[src/rtl/nbit_mosi_spi_rx_pkg.sv]
// Shared SPI definitions for the MOSI transmit and receive blocks: FSM state
// encoding, default word geometry and a sizing helper for the bit counter.
package nbit_mosi_spi_rx_pkg;

    // Default bits per serial word.
    localparam int unsigned SPI_DEFAULT_WIDTH = 8;

    // Default width of the completed-word counters.
    localparam int unsigned SPI_DEFAULT_CNT_W = 8;

    // Two-state framing machine; encodings are shared with the transmitter.
    typedef enum logic {
        StIdle    = 1'b0,
        StReceive = 1'b1
    } spi_state_e;

    // Bit counter must hold the values 0..width inclusive.
    function automatic int unsigned spi_bit_cnt_w(input int unsigned width);
        return $clog2(width + 1);
    endfunction

endpackage

[src/rtl/nbit_mosi_spi_rx_if.sv]
// Bus bundle between an SPI MOSI source and the word receiver. The master
// side drives the serial lines; the slave side returns the framed words.
interface nbit_mosi_spi_rx_if
    import nbit_mosi_spi_rx_pkg::*;
#(
    parameter int unsigned WIDTH = SPI_DEFAULT_WIDTH,
    parameter int unsigned CNT_W = SPI_DEFAULT_CNT_W
);

    // Serial side
    logic             i_MOSI;
    logic             i_CS;
    logic             i_DC;

    // Word side
    logic [WIDTH-1:0] o_DATA;
    logic             o_DC;
    logic             o_VALID;
    logic             o_ABORT;
    logic             o_BUSY;
    logic [CNT_W-1:0] o_CMD_CNT;
    logic [CNT_W-1:0] o_DATA_CNT;

    modport master (
        output i_MOSI,
        output i_CS,
        output i_DC,
        input  o_DATA,
        input  o_DC,
        input  o_VALID,
        input  o_ABORT,
        input  o_BUSY,
        input  o_CMD_CNT,
        input  o_DATA_CNT
    );

    modport slave (
        input  i_MOSI,
        input  i_CS,
        input  i_DC,
        output o_DATA,
        output o_DC,
        output o_VALID,
        output o_ABORT,
        output o_BUSY,
        output o_CMD_CNT,
        output o_DATA_CNT
    );

endinterface

[src/rtl/spi_sat_counter.sv]
// Saturating up-counter used to tally completed SPI words. Once the count
// reaches all-ones it stays there until reset.
module spi_sat_counter
    import nbit_mosi_spi_rx_pkg::*;
#(
    parameter int unsigned CNT_W = SPI_DEFAULT_CNT_W
) (
    input  logic             clk,
    input  logic             rst_n,
    input  logic             inc,
    output logic [CNT_W-1:0] count
);

    logic [CNT_W-1:0] count_q;
    logic [CNT_W-1:0] count_d;

    // Next count: step on request unless already pinned at the maximum.
    always_comb begin
        count_d = count_q;
        if (inc && (count_q != {CNT_W{1'b1}})) begin
            count_d = count_q + {{(CNT_W-1){1'b0}}, 1'b1};
        end
    end

    // Count register with asynchronous clear.
    always_ff @(posedge clk or negedge rst_n) begin
        if (!rst_n) begin
            count_q <= '0;
        end else begin
            count_q <= count_d;
        end
    end

    assign count = count_q;

endmodule

[src/rtl/nbit_mosi_spi_rx.sv]
// N-bit SPI MOSI word receiver. Bits arrive MSB first on rising i_SCK edges
// while CS is low; every WIDTH bits form a word that is presented on o_DATA
// together with the D/C qualifier sampled on its last bit. CS rising inside a
// word drops the partial word and pulses o_ABORT. Words are framed purely by
// the bit count, so CS may stay low across back-to-back words.
// WIDTH is expected to lie in 2..32.
module nbit_mosi_spi_rx
    import nbit_mosi_spi_rx_pkg::*;
#(
    parameter int unsigned WIDTH = SPI_DEFAULT_WIDTH,
    parameter int unsigned CNT_W = SPI_DEFAULT_CNT_W
) (
    input  logic              i_SCK,
    input  logic              i_RST,
    nbit_mosi_spi_rx_if.slave bus
);

    localparam int unsigned BitCntW = spi_bit_cnt_w(WIDTH);

    // Count value before the sample that completes a word.
    localparam logic [BitCntW-1:0] CntLast = BitCntW'(WIDTH - 1);
    localparam logic [BitCntW-1:0] CntOne  = BitCntW'(1);

    spi_state_e         state_q, state_d;
    logic [WIDTH-1:0]   shift_q, shift_d;
    logic [BitCntW-1:0] cnt_q,   cnt_d;
    logic [WIDTH-1:0]   data_q,  data_d;
    logic               dc_q,    dc_d;
    logic               valid_q, valid_d;
    logic               abort_q, abort_d;
    logic               inc_cmd;
    logic               inc_data;

    // Next-state, word capture and strobe generation for the framing FSM.
    always_comb begin
        state_d  = state_q;
        shift_d  = shift_q;
        cnt_d    = cnt_q;
        data_d   = data_q;
        dc_d     = dc_q;
        valid_d  = 1'b0;
        abort_d  = 1'b0;
        inc_cmd  = 1'b0;
        inc_data = 1'b0;

        unique case (state_q)
            StIdle: begin
                if (!bus.i_CS) begin
                    // First bit of a word; it ends up as the MSB after the
                    // remaining WIDTH-1 left shifts.
                    shift_d = {{(WIDTH-1){1'b0}}, bus.i_MOSI};
                    cnt_d   = CntOne;
                    state_d = StReceive;
                end
            end

            StReceive: begin
                if (bus.i_CS) begin
                    // CS released mid-word: drop the partial word.
                    shift_d = '0;
                    cnt_d   = '0;
                    abort_d = 1'b1;
                    state_d = StIdle;
                end else if (cnt_q == CntLast) begin
                    // LSB sample completes the word on this same edge.
                    shift_d  = {shift_q[WIDTH-2:0], bus.i_MOSI};
                    cnt_d    = cnt_q + CntOne;
                    data_d   = {shift_q[WIDTH-2:0], bus.i_MOSI};
                    dc_d     = bus.i_DC;
                    valid_d  = 1'b1;
                    inc_cmd  = ~bus.i_DC;
                    inc_data = bus.i_DC;
                    state_d  = StIdle;
                end else begin
                    shift_d = {shift_q[WIDTH-2:0], bus.i_MOSI};
                    cnt_d   = cnt_q + CntOne;
                end
            end

            default: begin
                state_d = StIdle;
            end
        endcase
    end

    // State, shift register, word holding register and one-cycle strobes.
    always_ff @(posedge i_SCK or negedge i_RST) begin
        if (!i_RST) begin
            state_q <= StIdle;
            shift_q <= '0;
            cnt_q   <= '0;
            data_q  <= '0;
            dc_q    <= 1'b0;
            valid_q <= 1'b0;
            abort_q <= 1'b0;
        end else begin
            state_q <= state_d;
            shift_q <= shift_d;
            cnt_q   <= cnt_d;
            data_q  <= data_d;
            dc_q    <= dc_d;
            valid_q <= valid_d;
            abort_q <= abort_d;
        end
    end

    spi_sat_counter #(
        .CNT_W (CNT_W)
    ) u_cmd_cnt (
        .clk   (i_SCK),
        .rst_n (i_RST),
        .inc   (inc_cmd),
        .count (bus.o_CMD_CNT)
    );

    spi_sat_counter #(
        .CNT_W (CNT_W)
    ) u_data_cnt (
        .clk   (i_SCK),
        .rst_n (i_RST),
        .inc   (inc_data),
        .count (bus.o_DATA_CNT)
    );

    assign bus.o_DATA  = data_q;
    assign bus.o_DC    = dc_q;
    assign bus.o_VALID = valid_q;
    assign bus.o_ABORT = abort_q;
    assign bus.o_BUSY  = (state_q == StReceive);

endmodule

[src/flat_wrapper.sv]
// flat-port wrapper written by rule: the top's interface ports become plain ports
module nbit_mosi_spi_rx_flat import nbit_mosi_spi_rx_pkg::*;
#(
    parameter int unsigned WIDTH = SPI_DEFAULT_WIDTH,
    parameter int unsigned CNT_W = SPI_DEFAULT_CNT_W
)
  (i_SCK, i_RST, bus_i_MOSI, bus_i_CS, bus_i_DC, bus_o_DATA, bus_o_DC, bus_o_VALID, bus_o_ABORT, bus_o_BUSY, bus_o_CMD_CNT, bus_o_DATA_CNT);
  nbit_mosi_spi_rx_if #(.WIDTH(WIDTH), .CNT_W(CNT_W)) bus_i ();
  input  logic i_SCK;
  input  logic i_RST;
  input wire logic [$bits(bus_i.i_MOSI)-1:0] bus_i_MOSI;
  input wire logic [$bits(bus_i.i_CS)-1:0] bus_i_CS;
  input wire logic [$bits(bus_i.i_DC)-1:0] bus_i_DC;
  output wire logic [$bits(bus_i.o_DATA)-1:0] bus_o_DATA;
  output wire logic [$bits(bus_i.o_DC)-1:0] bus_o_DC;
  output wire logic [$bits(bus_i.o_VALID)-1:0] bus_o_VALID;
  output wire logic [$bits(bus_i.o_ABORT)-1:0] bus_o_ABORT;
  output wire logic [$bits(bus_i.o_BUSY)-1:0] bus_o_BUSY;
  output wire logic [$bits(bus_i.o_CMD_CNT)-1:0] bus_o_CMD_CNT;
  output wire logic [$bits(bus_i.o_DATA_CNT)-1:0] bus_o_DATA_CNT;
  assign bus_i.i_MOSI = bus_i_MOSI;
  assign bus_i.i_CS = bus_i_CS;
  assign bus_i.i_DC = bus_i_DC;
  assign bus_o_DATA = bus_i.o_DATA;
  assign bus_o_DC = bus_i.o_DC;
  assign bus_o_VALID = bus_i.o_VALID;
  assign bus_o_ABORT = bus_i.o_ABORT;
  assign bus_o_BUSY = bus_i.o_BUSY;
  assign bus_o_CMD_CNT = bus_i.o_CMD_CNT;
  assign bus_o_DATA_CNT = bus_i.o_DATA_CNT;
  nbit_mosi_spi_rx #(.WIDTH(WIDTH), .CNT_W(CNT_W)) u_core (.i_SCK(i_SCK), .i_RST(i_RST), .bus(bus_i));
endmodule
[config.mk]
export PLATFORM = ihp-sg13g2
export DESIGN_NAME = nbit_mosi_spi_rx_flat
export DESIGN_NICKNAME = d
export VERILOG_FILES = /design/src/rtl/nbit_mosi_spi_rx_pkg.sv /design/src/rtl/nbit_mosi_spi_rx_if.sv /design/src/rtl/spi_sat_counter.sv /design/src/rtl/nbit_mosi_spi_rx.sv /design/src/flat_wrapper.sv
export SDC_FILE = /design/constraint.sdc
export NUM_CORES = 1
export LEC_CHECK = 0
export BUFFER_PORTS_ARGS = -buffer_cell sg13g2_buf_1
export CAP_MARGIN = 20
export CORE_MARGIN = 20
export CORE_UTILIZATION = 50
export DETAILED_ROUTE_END_ITERATION = 6
export GPL_TIMING_DRIVEN = 0
export HOLD_SLACK_MARGIN = 0.1
export PLACE_DENSITY = 0.75
export SLEW_MARGIN = 10
export SYNTH_ARGS = -nofsm -noshare
export SYNTH_HDL_FRONTEND = slang
export SYNTH_HIERARCHICAL = 1
export SYNTH_SLANG_ARGS = --single-unit
export TNS_END_PERCENT = 30
[constraint.sdc]
create_clock -name i_SCK -period 2.15 [get_ports i_SCK]
set_clock_uncertainty 0.2 [all_clocks]
set_input_delay 0.3225 -clock i_SCK [delete_from_list [all_inputs] [get_ports i_SCK]]
set_output_delay 0.3225 -clock i_SCK [all_outputs]
set_load 0.005 [all_outputs]
==> reports/results.env, run 1 <==
VIA_COUNT=1154
FINAL_LAYOUT_SIZE_SUFFIX_GT1_SHARE_PCT=8.95
FLIP_FLOP_AND_LATCH_COUNT_AFTER_SYNTHESIS=39
IRDROPWORSTVDD_V=0.00231
MAX-CLOCK-PATH-BUFFERS=2
TIMING.SLEW.HEADROOM_PCT=86.2
HTREE_NUM_LEVELS=3
CORE_REGION_AREA_UM2=5550
TAPCELLCOUNT=0
POWER_DENSITY_nW_PER_UM2=389
WORST_R2R_PATH_DEPTH=8
RSZ0062_AT_GRT='false'
RR_ENDPOINT='u_core/u_data_cnt/count[6]'
SYN_TO_FINAL_GROWTH_PCT=15.2
MASTER_CELL_OF_THE_CLOCK_ROOT_BUFFER='sg13g2_buf_4'
ROWS=19
DRV_CAP=0
DETAIL_ROUTE.WIRELENGTH_MM=4.90
FINAL_HOLD_VIOLATING_ENDPOINTS=0
WIRE_LENGTH_OF_THE_FIRST_GLOBAL_ROUTING_PASS_MM=7.74
SYNTH_TOP_CELL_AREA_SHARE_PCT=63.6
SYN-NUM-NETS=142
GPL.FINAL_WEIGHTED_CONGESTION=0.490
VIASPERCELL=6.07
OVERFLOW_LEFT_AFTER_GLOBAL_ROUTING=0
SYN-MEAN-INSTANCE-AREA_UM2=21.9
PERIOD_UTILIZATION_POST_ROUTE_PCT=93.8
ROUTE.LAYER.METAL2.WL_MM=2.75
SYN-INSTANCE-COUNT=137
CRITICAL_PATH_CLASS='flop to flop'
PIN_COUNT=33
ANTENNADIODECOUNT=0
GRT_START_MAX_NET_PINS=9
ANTENNA_LEFT=0
FIRST_PASS_ITERS=4
CRITICAL_PATH_PEAK_FANOUT=8
WHS_NS=0.113
START_UTIL_PCT=54.1
GRT_ANTENNA_BEFORE_REPAIR=0
SYNTHESIS.YOSYS.WARNINGS=6
MAX_FANOUT_VIOLATION_COUNT=0
FINALCRITICALPERIOD_NS=2.02
SETUP_SLACK_NS=0.134
WL_PER_CELL_UM=25.8
ROUTE.DETAILED.DRC=0
DIE_H_UM=117
TIMING_MAX_TRANSITION_VIOLATIONS_FINAL=0
CLOCK-SINKS=39
SETUP_VIOL_COUNT_FINAL=0
CRIT_PATH_END_KIND='flop'
DOMINANT_SYNTHESIZED_FLOP_CELL='sg13g2_dfrbpq_1'
TOTAL_INTERNAL_POWER_W=0.00116
TOTAL_SWITCHING_POWER_W=0.000187
SYNTH_TOP_CELL_BY_AREA='sg13g2_dfrbpq_1'
CTS_TREE='built'
OVERALL_DIE_AREA_UM2=13800
YOSYSMOSTFREQUENTCELL='sg13g2_dfrbpq_1'
CELLLEAKAGEPOWER_nW=148
CLOCK_LATENCY_NS=0.22
FINISH.NET_COUNT=196
POWER.TOTAL_W=0.00135
GRT_PASS1_VIAS=1188
CTS_RESIZED=0
ROUTE.METAL4.WL_UM=41
METAL3ROUTEDLENGTH_MM=2.11
RESULT_OF_THE_RUN='finished, final reports clean'
MOST_AREA_CONSUMING_CELLS_AFTER_SYNTHESIS='sg13g2_dfrbpq_1 64%, sg13g2_mux2_1 7.3%, sg13g2_a22oi_1 2.9%'
NETSWITCHINGFRACTION_PCT=13.9
MAX_SLEW.WORST_PIN.SLEW_NS=0.346
NUM-FILL-CELLS=284
IO_BUFFER_COUNT=32
SEQ_POWER_SHARE_PCT=74.1
NETLIST_TOP_CELLS_COUNT='39 x sg13g2_dfrbpq_1, 12 x sg13g2_mux2_1, 11 x sg13g2_nand2_1, 10 x sg13g2_inv_1, 8 x sg13g2_a22oi_1'
MAXIMUM_ACHIEVABLE_FREQUENCY_MHz=496
DETAILEDPLACE.WORSTSLACK_NS=-0.0121
DIE_WIDTH_UM=117
GR-USAGE-ALL-LAYERS_PCT=5.17
WORST_EP_ARRIVAL_TIME_NS=1.92
CRIT_PATH_START_KIND='flop'
REQUIRED_NS=2.05
CLOCK_SLEW_SEEN_BY_THE_REGISTERS_OF_THE_WORST_SETUP_AND_HOLD_PATHS_NS=0.04
PLACE.DETAILED.HPWL_MM=3.66
SYN-CELL-AREA_UM2=3000
CRITICAL_PATH.ENDPOINT='u_core/u_data_cnt/count[6]'
HOLD_CLASS='flop to flop'
SEQUENTIAL_AREA_SHARE_AFTER_SYNTHESIS_PCT=63.6
DETAILEDROUTE.FIRSTITERATIONVIOLATIONS=95
NUMCTSBUFFERS=9
REGTOREGSTARTPOINT='u_core/cnt_q[0]'
SYNTH.LIB_CELLS_USED.DISTINCT=23
REG2REG_SLACK_NS=0.13
COMB_POWER_SHARE_PCT=3.0
POWER.SHARE.CLOCK_PCT=22.9
SETUP_CRIT_START='u_core/cnt_q[0]'
==> registers in the layout, indices dropped and copies added (netlist names) <==
| signal | flops |
|---|---|
| u_core/shift_q | 7 |
| u_core/bus.o_DATA | 8 |
| u_core/bus.o_VALID | 1 |
| u_core/bus.o_DC | 1 |
| u_core/bus.o_ABORT | 1 |
| u_core/bus.o_BUSY | 1 |
| u_core/u_data_cnt/count | 8 |
| u_core/u_cmd_cnt/count | 8 |
| u_core/cnt_q | 4 |
==> stage by stage <==
stage,cells,util (%),TNS [ns],area [µm²]
after floorplan,137,-,0,3000
after global placement,169,58.3,0,3240
after detailed placement,177,59.3,-0.0121,3290
after CTS,188,62.1,0,3450
after global routing,190,62.3,0,3460
final,190,62.3,0,3460
==> kinds of logic after synthesis <==
| group | synth area share (%) |
|---|---|
| AOI/OAI and AO/OA | 7.06 |
| xor gates and xnor gates | 2.90 |
| buffers and inverters | 2.84 |
| DFF | 63.6 |
| muxes | 9.91 |
| and+or+nand+nor | 13.7 |
==> power groups by stage <==
stage | Clock (W) | Sequential, W | Combinational, W
final | 0.000308 | 0.000997 | 0.0000406
after floorplan | 0 | 0.00101 | 0.0000163
after global routing | 0.000340 | 0.000997 | 0.0000452
after global placement | 0 | 0.00101 | 0.0000347
after CTS | 0.000315 | 0.000997 | 0.0000410
after detailed placement | 0 | 0.00101 | 0.0000395
==> worst max-delay path: stages, from the launching register on <==
cell             delay (ns)
sg13g2_dfrbpq_1        0.22
sg13g2_nand3_1         0.17
sg13g2_nor3_2          0.21
sg13g2_buf_8           0.13
sg13g2_buf_1           0.20
sg13g2_and2_1          0.18
sg13g2_and4_2          0.23
sg13g2_and4_1          0.19
sg13g2_mux2_1          0.17
==> routing by layer <==
layer	global-route usage, %	vias to the layer above	share of wire, %
Metal1	-	616	-
Metal2	13.0	524	56
Metal3	8.25	14	43
Metal4	0	0	0.84
Metal5	0	-	0
==> cell type report <==
type / count / area, µm² / share of cell area (%)
buffer: 2 / 30.8 / 0.891
clock buffer: 9 / 131 / 3.78
clock inverter: 1 / 5.44 / 0.157
inverter: 10 / 54.4 / 1.57
multi-input combinational: 86 / 1010 / 29.1
sequential: 39 / 1910 / 55.2
timing repair buffer: 43 / 321 / 9.28
==> worst min-delay path by stage <==
stage	startpoint	cells past startpoint	end
after floorplan	u_core/shift_q[6]	2	u_core/shift_q[6]
after global placement	u_core/u_data_cnt/count[2]	2	u_core/u_data_cnt/count[2]
after detailed placement	u_core/shift_q[6]	2	u_core/shift_q[6]
after CTS	u_core/shift_q[6]	2	u_core/shift_q[6]
after global routing	bus_i_MOSI	2	u_core/bus.o_DATA[0]
final	u_core/shift_q[6]	2	u_core/shift_q[6]
==> cells in the final DEF (no fill, tap or decap) <==
master	instances
sg13g2_nand2b_1	5
sg13g2_dlygate4sd3_1	1
sg13g2_buf_8	1
sg13g2_xnor2_1	4
sg13g2_buf_1	43
sg13g2_nor2b_1	3
sg13g2_a21o_1	2
sg13g2_nand3_1	6
sg13g2_nand2_1	11
sg13g2_a22oi_1	8
sg13g2_inv_1	11
sg13g2_and4_2	2
sg13g2_dfrbpq_1	39
sg13g2_o21ai_1	5
sg13g2_mux2_2	4
sg13g2_nor3_2	1
sg13g2_nand3b_1	1
sg13g2_mux2_1	12
sg13g2_and4_1	4
sg13g2_and2_1	5
sg13g2_a21oi_1	6
sg13g2_nor2_1	4
sg13g2_nor3_1	1
sg13g2_buf_4	9
sg13g2_xor2_1	2
==> repair_timing <==
| item | in CTS | in global routing |
|---|---|---|
| setup buffers | 0 | 2 |
| setup endpoints to repair | 0 | 1 |
| hold buffers | 1 | 0 |
| endpoints found under the hold margin | 1 | 0 |
Power figures use the tool's default switching activity.
==> run 2: changes to the inputs <==
--- a/config.mk
+++ b/config.mk
@@ -9,6 +9,7 @@
 export CAP_MARGIN = 20
 export CORE_MARGIN = 20
 export CORE_UTILIZATION = 50
+export CTS_BUF_LIST = sg13g2_buf_16
 export DETAILED_ROUTE_END_ITERATION = 6
 export GPL_TIMING_DRIVEN = 0
 export HOLD_SLACK_MARGIN = 0.1
==> run 2 against run 1 <==
Clock-buffer cell count unchanged. Critical path depth unchanged. Utilization increased by 4.4 points. Sequential share of layout area decreased by 3.7 points. Fmax fell by 0.98%. Register-to-register slack worse by 0.02 ns. Final cell count is 1.6% lower. Die area unchanged. Critical endpoint unchanged. Largest cell class unchanged.
==> reports/results.env, run 2 (synthesis gave the netlist of run 1 again) <==
RESULT_OF_THE_RUN='finished, final reports clean'
FINAL_CELL_MIX='41 x sg13g2_buf_1, 39 x sg13g2_dfrbpq_1, 12 x sg13g2_mux2_1'
GRT_START_MAX_NET_PINS=9  # unchanged
ANTENNADIODECOUNT=0  # unchanged
POWER_DENSITY_nW_PER_UM2=507  # +30%
FINAL-INSTANCE-COUNT-EXCL-FILL=187  # -1.6%
CRITICAL_PATH_CLASS='flop to flop'
TIMING_MAX_TRANSITION_VIOLATIONS_FINAL=0  # unchanged
TOTAL_SWITCHING_POWER_W=0.000262  # +40%
DETAIL_ROUTE.WIRELENGTH_MM=4.91  # about the same
PIN_COUNT=33  # unchanged
COMB_POWER_SHARE_PCT=2.1  # -0.9 points
MAX_SLEW.WORST_PIN.SLEW_NS=0.366  # +0.0194 ns
CTS_TREE='built'
GRT_UTIL_METAL3_PCT=8.27  # +0.026 points
SETUP_VIOL_COUNT_FINAL=0  # unchanged
FINAL_HOLD_VIOLATING_ENDPOINTS=0  # unchanged
MAX-CLOCK-PATH-BUFFERS=2  # unchanged
IO_BUFFER_COUNT=32  # unchanged
DETAILEDROUTE.FIRSTITERATIONVIOLATIONS=65  # -32%
HTREE_NUM_LEVELS=3  # unchanged
OVERFLOW_LEFT_AFTER_GLOBAL_ROUTING=0  # unchanged
IRDROPWORSTVDD_V=0.00280  # +21%
CORE_REGION_AREA_UM2=5550  # unchanged
DPL.CELL_COUNT=177  # unchanged
FINAL_LAYOUT_SIZE_SUFFIX_GT1_SHARE_PCT=9.09  # +0.14 points
POWER.TOTAL_W=0.00188  # +40%
FINALCRITICALPERIOD_NS=2.04  # +0.0199 ns
CRITICAL_PATH_PEAK_FANOUT=8  # unchanged
CTS_RESIZED=0  # unchanged
CLOCK-SINKS=39  # unchanged
POST-CTS-SETUP-BUFFER-COUNT=0  # unchanged
DIE_H_UM=117  # unchanged
GLOBALROUTEMETAL4UTIL_PCT=0  # unchanged
OVERALL_DIE_AREA_UM2=13800  # unchanged
GR-USAGE-ALL-LAYERS_PCT=5.29  # +0.12 points
GRT_ANTENNA_BEFORE_REPAIR=0  # unchanged
TAPCELLCOUNT=0  # unchanged
DETAILEDPLACE.WORSTSLACK_NS=-0.0121  # unchanged
WORST_EP_ARRIVAL_TIME_NS=1.87  # -0.05 ns
CRIT_PATH_START_KIND='flop'
FIRST_PASS_ITERS=4  # unchanged
SEQ_POWER_SHARE_PCT=53.3  # -21 points
MOST_FREQUENT_STANDARD_CELL_IN_THE_LAYOUT_EXCLUDING_FILL_AND_TAP_CELLS='sg13g2_buf_1'
TOTAL_INTERNAL_POWER_W=0.00162  # +39%
NETSWITCHINGFRACTION_PCT=13.9  # +0.073 points
CLOCK_LATENCY_NS=0.16  # -0.06 ns
ANTENNA_LEFT=0  # unchanged
GPL.FINAL_WEIGHTED_CONGESTION=0.490  # unchanged
CELLLEAKAGEPOWER_nW=143  # -3.1%
GRT_PASS1_VIAS=1187  # -0.084%
GLOBAL_ROUTE.PEAK_USAGE_LAYER='Metal2'
ROWS=19  # unchanged
SYN_TO_FINAL_GROWTH_PCT=23.4
CRIT_PATH_END_KIND='flop'
MAXIMUM_ACHIEVABLE_FREQUENCY_MHz=491  # -0.98%
CTS-HOLD-FIX-BUFFERS=0  # -1
DRV_CAP=0  # unchanged
FINISH.NET_COUNT=193  # -1.5%
REG2REG_SLACK_NS=0.11  # -0.02 ns
PERIOD_UTILIZATION_POST_ROUTE_PCT=94.7  # +0.93 points
CLOCK_SLEW_SEEN_BY_THE_REGISTERS_OF_THE_WORST_SETUP_AND_HOLD_PATHS_NS=0.02  # -0.02 ns
WIRE_LENGTH_OF_THE_FIRST_GLOBAL_ROUTING_PASS_MM=7.88  # +1.9%
REQUIRED_NS=1.99  # -0.06 ns
PLACE.DETAILED.HPWL_MM=3.66  # unchanged
SETUP_SLACK_NS=0.114  # -0.0199 ns
MAX_FANOUT_VIOLATION_COUNT=0  # unchanged
ROUTE.DETAILED.DRC=0  # unchanged
VIASPERCELL=6.22  # +2.5%
RSZ0062_AT_GRT='false'
VIA_COUNT=1164  # +0.87%
START_UTIL_PCT=54.1  # unchanged
DIE_WIDTH_UM=117  # unchanged
POWER.SHARE.CLOCK_PCT=44.6  # +22 points
NUMCTSBUFFERS=9  # unchanged
HOLD_CLASS='flop to flop'
MASTER_CELL_OF_THE_CLOCK_ROOT_BUFFER='sg13g2_buf_16'
GRTUSAGEMETAL2_PCT=13.6  # +0.51 points
TIMING.SLEW.HEADROOM_PCT=85.4  # -0.77 points
WL_PER_CELL_UM=26.2  # +1.6%
-- run 2: changes by cell type in the layout (fill, tap and decap cells not counted) --
cell                  change
sg13g2_buf_16             +9
sg13g2_buf_1              -2
sg13g2_dlygate4sd3_1      -1
sg13g2_buf_4              -9
-- run 2: power by group through the flow --
stage	logic, W	clock network [W]	registers (W)
2_1_floorplan	0.0000163	0	0.00101
3_3_place_gp	0.0000347	0	0.00101
5_1_grt	0.0000440	0.000869	0.00100
3_5_place_dp	0.0000395	0	0.00101
6_report	0.0000394	0.000837	0.00100
4_1_cts	0.0000403	0.000843	0.00100
-- run 2: final cells by class --
class,count,area [µm²]
buffer,2,30.8
clock buffer,9,408
clock inverter,1,5.44
fill,255,1840
inverter,10,54.4
multi-input combinational,86,1010
sequential,39,1910
timing repair buffer,40,290
-- run 2: path summary, 6_finish.rpt --
check | endpoint | cells past startpoint | start
hold / removal | u_core/shift_q[6] | 2 | u_core/shift_q[6]
max in group asynchronous | u_core/bus.o_DATA[0] | 3 | i_RST
min in group asynchronous | u_core/shift_q[3] | 2 | i_RST
setup reg to reg | u_core/u_data_cnt/count[6] | 8 | u_core/cnt_q[0]
setup / recovery | u_core/u_data_cnt/count[6] | 8 | u_core/cnt_q[0]
hold reg to reg | u_core/shift_q[6] | 2 | u_core/shift_q[6]
-- run 2: worst max-delay path, stage by stage, from the launching register on --
cell             delay [ns]
sg13g2_dfrbpq_1        0.22
sg13g2_nand3_1         0.16
sg13g2_nor3_2          0.22
sg13g2_buf_8           0.13
sg13g2_buf_1           0.21
sg13g2_and2_1          0.18
sg13g2_and4_2          0.23
sg13g2_and4_1          0.19
sg13g2_mux2_1          0.17
-- run 2: metrics by stage --
step,area (µm²),hold slack (ns),setup TNS [ns],util [%]
after floorplan,3000,0.0787,0,-
after global placement,3240,0.0908,0,58.3
after detailed placement,3290,0.0991,-0.0121,59.3
after CTS,3710,0.106,0,66.8
after global routing,3710,0.125,0,66.8
final,3710,0.107,0,66.8
-- run 2: layer usage --
layer,routed length [µm],up-vias
Metal1,-,613
Metal2,2760,539
Metal3,2110,12
Metal4,42,0
Metal5,0,-
==> run 3: changes to the inputs <==
--- a/config.mk
+++ b/config.mk
@@ -8,12 +8,11 @@
 export BUFFER_PORTS_ARGS = -buffer_cell sg13g2_buf_1
 export CAP_MARGIN = 20
 export CORE_MARGIN = 20
-export CORE_UTILIZATION = 50
-export CTS_BUF_LIST = sg13g2_buf_16
+export CORE_UTILIZATION = 49
 export DETAILED_ROUTE_END_ITERATION = 6
 export GPL_TIMING_DRIVEN = 0
 export HOLD_SLACK_MARGIN = 0.1
-export PLACE_DENSITY = 0.75
+export PLACE_DENSITY = 0.77
 export SLEW_MARGIN = 10
 export SYNTH_ARGS = -nofsm -noshare
 export SYNTH_HDL_FRONTEND = slang
==> constraint.sdc (replaced) <==
create_clock -name i_SCK -period 1.65 [get_ports i_SCK]
set_clock_uncertainty 0.2 [all_clocks]
set_input_delay 0.2475 -clock i_SCK [delete_from_list [all_inputs] [get_ports i_SCK]]
set_output_delay 0.2475 -clock i_SCK [all_outputs]
set_load 0.005 [all_outputs]
==> run 3 against run 2 <==
The flow now finishes with violations (negative setup slack). Combinational power up 65%. Clock-buffer cell count unchanged. Critical path depth up 1. Power down 5.8%. First-iteration DRC count up 7.7%. Critical path type unchanged.
==> reports/results.env, run 3 (synthesis gave the netlist of run 1 again) <==
RESULT_OF_THE_RUN='finished with violations'
FAILED_CHECKS='negative setup slack'
PIN_COUNT=33  # unchanged
DRV_CAP=0  # unchanged
REG2REG_SLACK_NS=-0.006  # -0.12 ns
HTREE_NUM_LEVELS=3  # unchanged
PLACE.DETAILED.HPWL_MM=3.95  # +7.8%
DETAILEDROUTE.FIRSTITERATIONVIOLATIONS=70  # +7.7%
CRITICAL_PATH.SLOWEST_CELL='sg13g2_and4_2'
SETUP_VIOL_COUNT_FINAL=1  # +1
WORST_R2R_PATH_DEPTH=9  # +1
MAX_FANOUT_VIOLATION_COUNT=0  # unchanged
CLOCK_LATENCY_NS=0.22  # +0.06 ns
CRIT_PATH_START_KIND='flop'
CRITICAL_PATH_PEAK_FANOUT=4  # -4
DIE_H_UM=118  # +0.67%
POWER_DENSITY_nW_PER_UM2=472  # -6.8%
MASTER_CELL_OF_THE_CLOCK_ROOT_BUFFER='sg13g2_buf_4'
OVERFLOW_LEFT_AFTER_GLOBAL_ROUTING=0  # unchanged
CRIT_PATH_END_KIND='flop'
CORE_REGION_AREA_UM2=5880  # +5.9%
DETAILEDPLACE.WORSTSLACK_NS=-0.483  # -0.471 ns
CLOCK_SLEW_SEEN_BY_THE_REGISTERS_OF_THE_WORST_SETUP_AND_HOLD_PATHS_NS=0.04  # +0.02 ns
FIRST_PASS_ITERS=4  # unchanged
SEQUENTIAL_CELL_AREA_UM2=1920  # +0.29%
REQUIRED_NS=1.56  # -0.43 ns
SEQUENCE_OF_CELLS_ON_THE_CRITICAL_PATH='nand3_1, buf_1, nor3_2, buf_8, buf_16, nor2b_2, and4_2, and4_1, mux2_1'
FINALCRITICALPERIOD_NS=1.66  # -0.379 ns
VIASPERCELL=6.17  # -0.82%
GR-USAGE-ALL-LAYERS_PCT=6.02  # +0.72 points
ROUTE.DETAILED.DRC=0  # unchanged
GRT_START_MAX_NET_PINS=9  # unchanged
FINALCOREUTILIZATION_PCT=63.8  # -3.0 points
RR_ENDPOINT='u_core/u_cmd_cnt/count[6]'
START_UTIL_PCT=51.1  # -3.0 points
PERIOD_UTILIZATION_POST_ROUTE_PCT=100  # +5.7 points
FINISH.NET_COUNT=225  # +17%
GRT_PASS1_VIAS=1307  # +10%
FINAL_HOLD_VIOLATING_ENDPOINTS=0  # unchanged
TIMING_MAX_TRANSITION_VIOLATIONS_FINAL=0  # unchanged
CLOCK-SINKS=39  # unchanged
RSZ0062_AT_GRT='true'
MAXIMUM_ACHIEVABLE_FREQUENCY_MHz=604  # +23%
IO_BUFFER_COUNT=32  # unchanged
CRITICAL_PATH_CLASS='flop to flop'
MAX-CLOCK-PATH-BUFFERS=2  # unchanged
ANTENNA_LEFT=0  # unchanged
WORST_EP_ARRIVAL_TIME_NS=1.56  # -0.31 ns
WL_PER_CELL_UM=25.9  # -1.2%
FINISH.INSTANCE_AREA_UM2=3750  # +1.1%
PLACED_INSTANCE_AREA_UM2=3300  # +0.11%
ROWS=20  # +1
FINAL_LAYOUT_SIZE_SUFFIX_GT1_SHARE_PCT=11.9  # +2.8 points
NUM-FILL-CELLS=281  # +10%
VIA_COUNT=1352  # +16%
MAX_SLEW.WORST_PIN.SLEW_NS=0.349  # -0.0167 ns
DETAIL_ROUTE.WIRELENGTH_MM=5.68  # +16%
DIE_WIDTH_UM=118  # +0.67%
ANTENNADIODECOUNT=0  # unchanged
TIMING.SLEW.HEADROOM_PCT=86.1  # +0.67 points
TAPCELLCOUNT=0  # unchanged
CTS_TREE='built'
HOLD_CLASS='flop to flop'
CRITPATHMAXSTAGEDELAY_NS=0.20  # -0.03 ns
REGTOREGSTARTPOINT='u_core/cnt_q[0]'
OVERALL_DIE_AREA_UM2=14000  # +1.3%
SETUP_CRIT_START='u_core/cnt_q[0]'
SETUP_SLACK_NS=-0.00625  # -0.121 ns
GPL.FINAL_WEIGHTED_CONGESTION=0.502  # +2.5%
WIRE_LENGTH_OF_THE_FIRST_GLOBAL_ROUTING_PASS_MM=8.89  # +13%
FINAL_CELL_MIX='67 x sg13g2_buf_1, 36 x sg13g2_dfrbpq_1, 12 x sg13g2_mux2_1'
MOST_FREQUENT_STANDARD_CELL_IN_THE_LAYOUT_EXCLUDING_FILL_AND_TAP_CELLS='sg13g2_buf_1'
GRT_ANTENNA_BEFORE_REPAIR=0  # unchanged
FOOTPRINT_OF_THE_MULTI_INPUT_GATES_UM2=1020  # +1.3%
NUMCTSBUFFERS=9  # unchanged
IRDROPWORSTVDD_V=0.00586  # +110%
CRITICAL_PATH.ENDPOINT='u_core/u_cmd_cnt/count[6]'
CELLLEAKAGEPOWER_nW=157  # +9.6%
SYN_TO_FINAL_GROWTH_PCT=24.8
==> run 3: cell count changes in the layout (fill, tap and decap cells not counted), sizes merged <==
cell,previous run,this run
dlygate4sd3,0,3
buf,51,80
==> run 3: final cells by class <==
class                      instances  area share (%)
buffer                             2           0.823
timing repair buffer              72            15.8
clock buffer                       9            3.49
inverter                          10            1.45
clock inverter                     1           0.145
sequential                        39            51.1
multi-input combinational         86            27.2
==> run 3: what timing repair did <==
item | CTS | global route
hold buffers | 3 | 0
setup buffers | 27 | 6
resized for setup | 9 | 3
setup endpoints to repair | 15 | 10
pin swaps | 6 | 4
endpoints found under the hold margin | 5 | 0
==> run 3: worst max-delay path: cells and delay by family, from the launching register on <==
kind                   cells  cell delay, ns
DFF                        1            0.19
and+or+nand+nor            5            0.71
muxes                      1            0.17
buffers and inverters      3            0.27
==> run 3: metrics by stage <==
step | cells | hold slack [ns] | power, W | setup TNS [ns]
floorplan | 137 | 0.0787 | 0.00133 | 0
global placement | 169 | 0.0899 | 0.00136 | -1.04
finish | 219 | 0.120 | 0.00177 | -0.00625
global route | 219 | 0.139 | 0.00182 | -0.173
CTS | 216 | 0.103 | 0.00177 | -0.0106
detailed placement | 177 | 0.106 | 0.00137 | -4.56
==> run 3: report_power, final <==
group,total [W],switching (W),internal (W)
combinational,0.0000651,0.0000382,0.0000269
clock,0.000406,0.000204,0.000201
sequential,0.00130,0.0000100,0.00129
total,0.00177,0.000252,0.00152
==> run 3: worst min path at each step <==
stage	start	end	slack, ns	cells past startpoint
after global placement	u_core/u_data_cnt/count[2]	u_core/u_data_cnt/count[2]	0.09	2
after floorplan	u_core/shift_q[6]	u_core/shift_q[6]	0.08	2
final	u_core/u_data_cnt/count[2]	u_core/u_data_cnt/count[2]	0.12	2
after CTS	bus_i_CS	u_core/cnt_q[2]	0.10	3
after global routing	u_core/u_data_cnt/count[2]	u_core/u_data_cnt/count[2]	0.14	2
after detailed placement	u_core/u_data_cnt/count[2]	u_core/u_data_cnt/count[2]	0.11	2
==> run 3: routing by layer <==
metal   part of all wire, %  global-route usage, %  wire length, µm  up-vias
Metal5                    0                      0                0        -
Metal3                   39                   7.96             2190       39
Metal4                  2.8                      0              159        0
Metal2                   59                   17.4             3330      633
Metal1                    -                      -                -      680
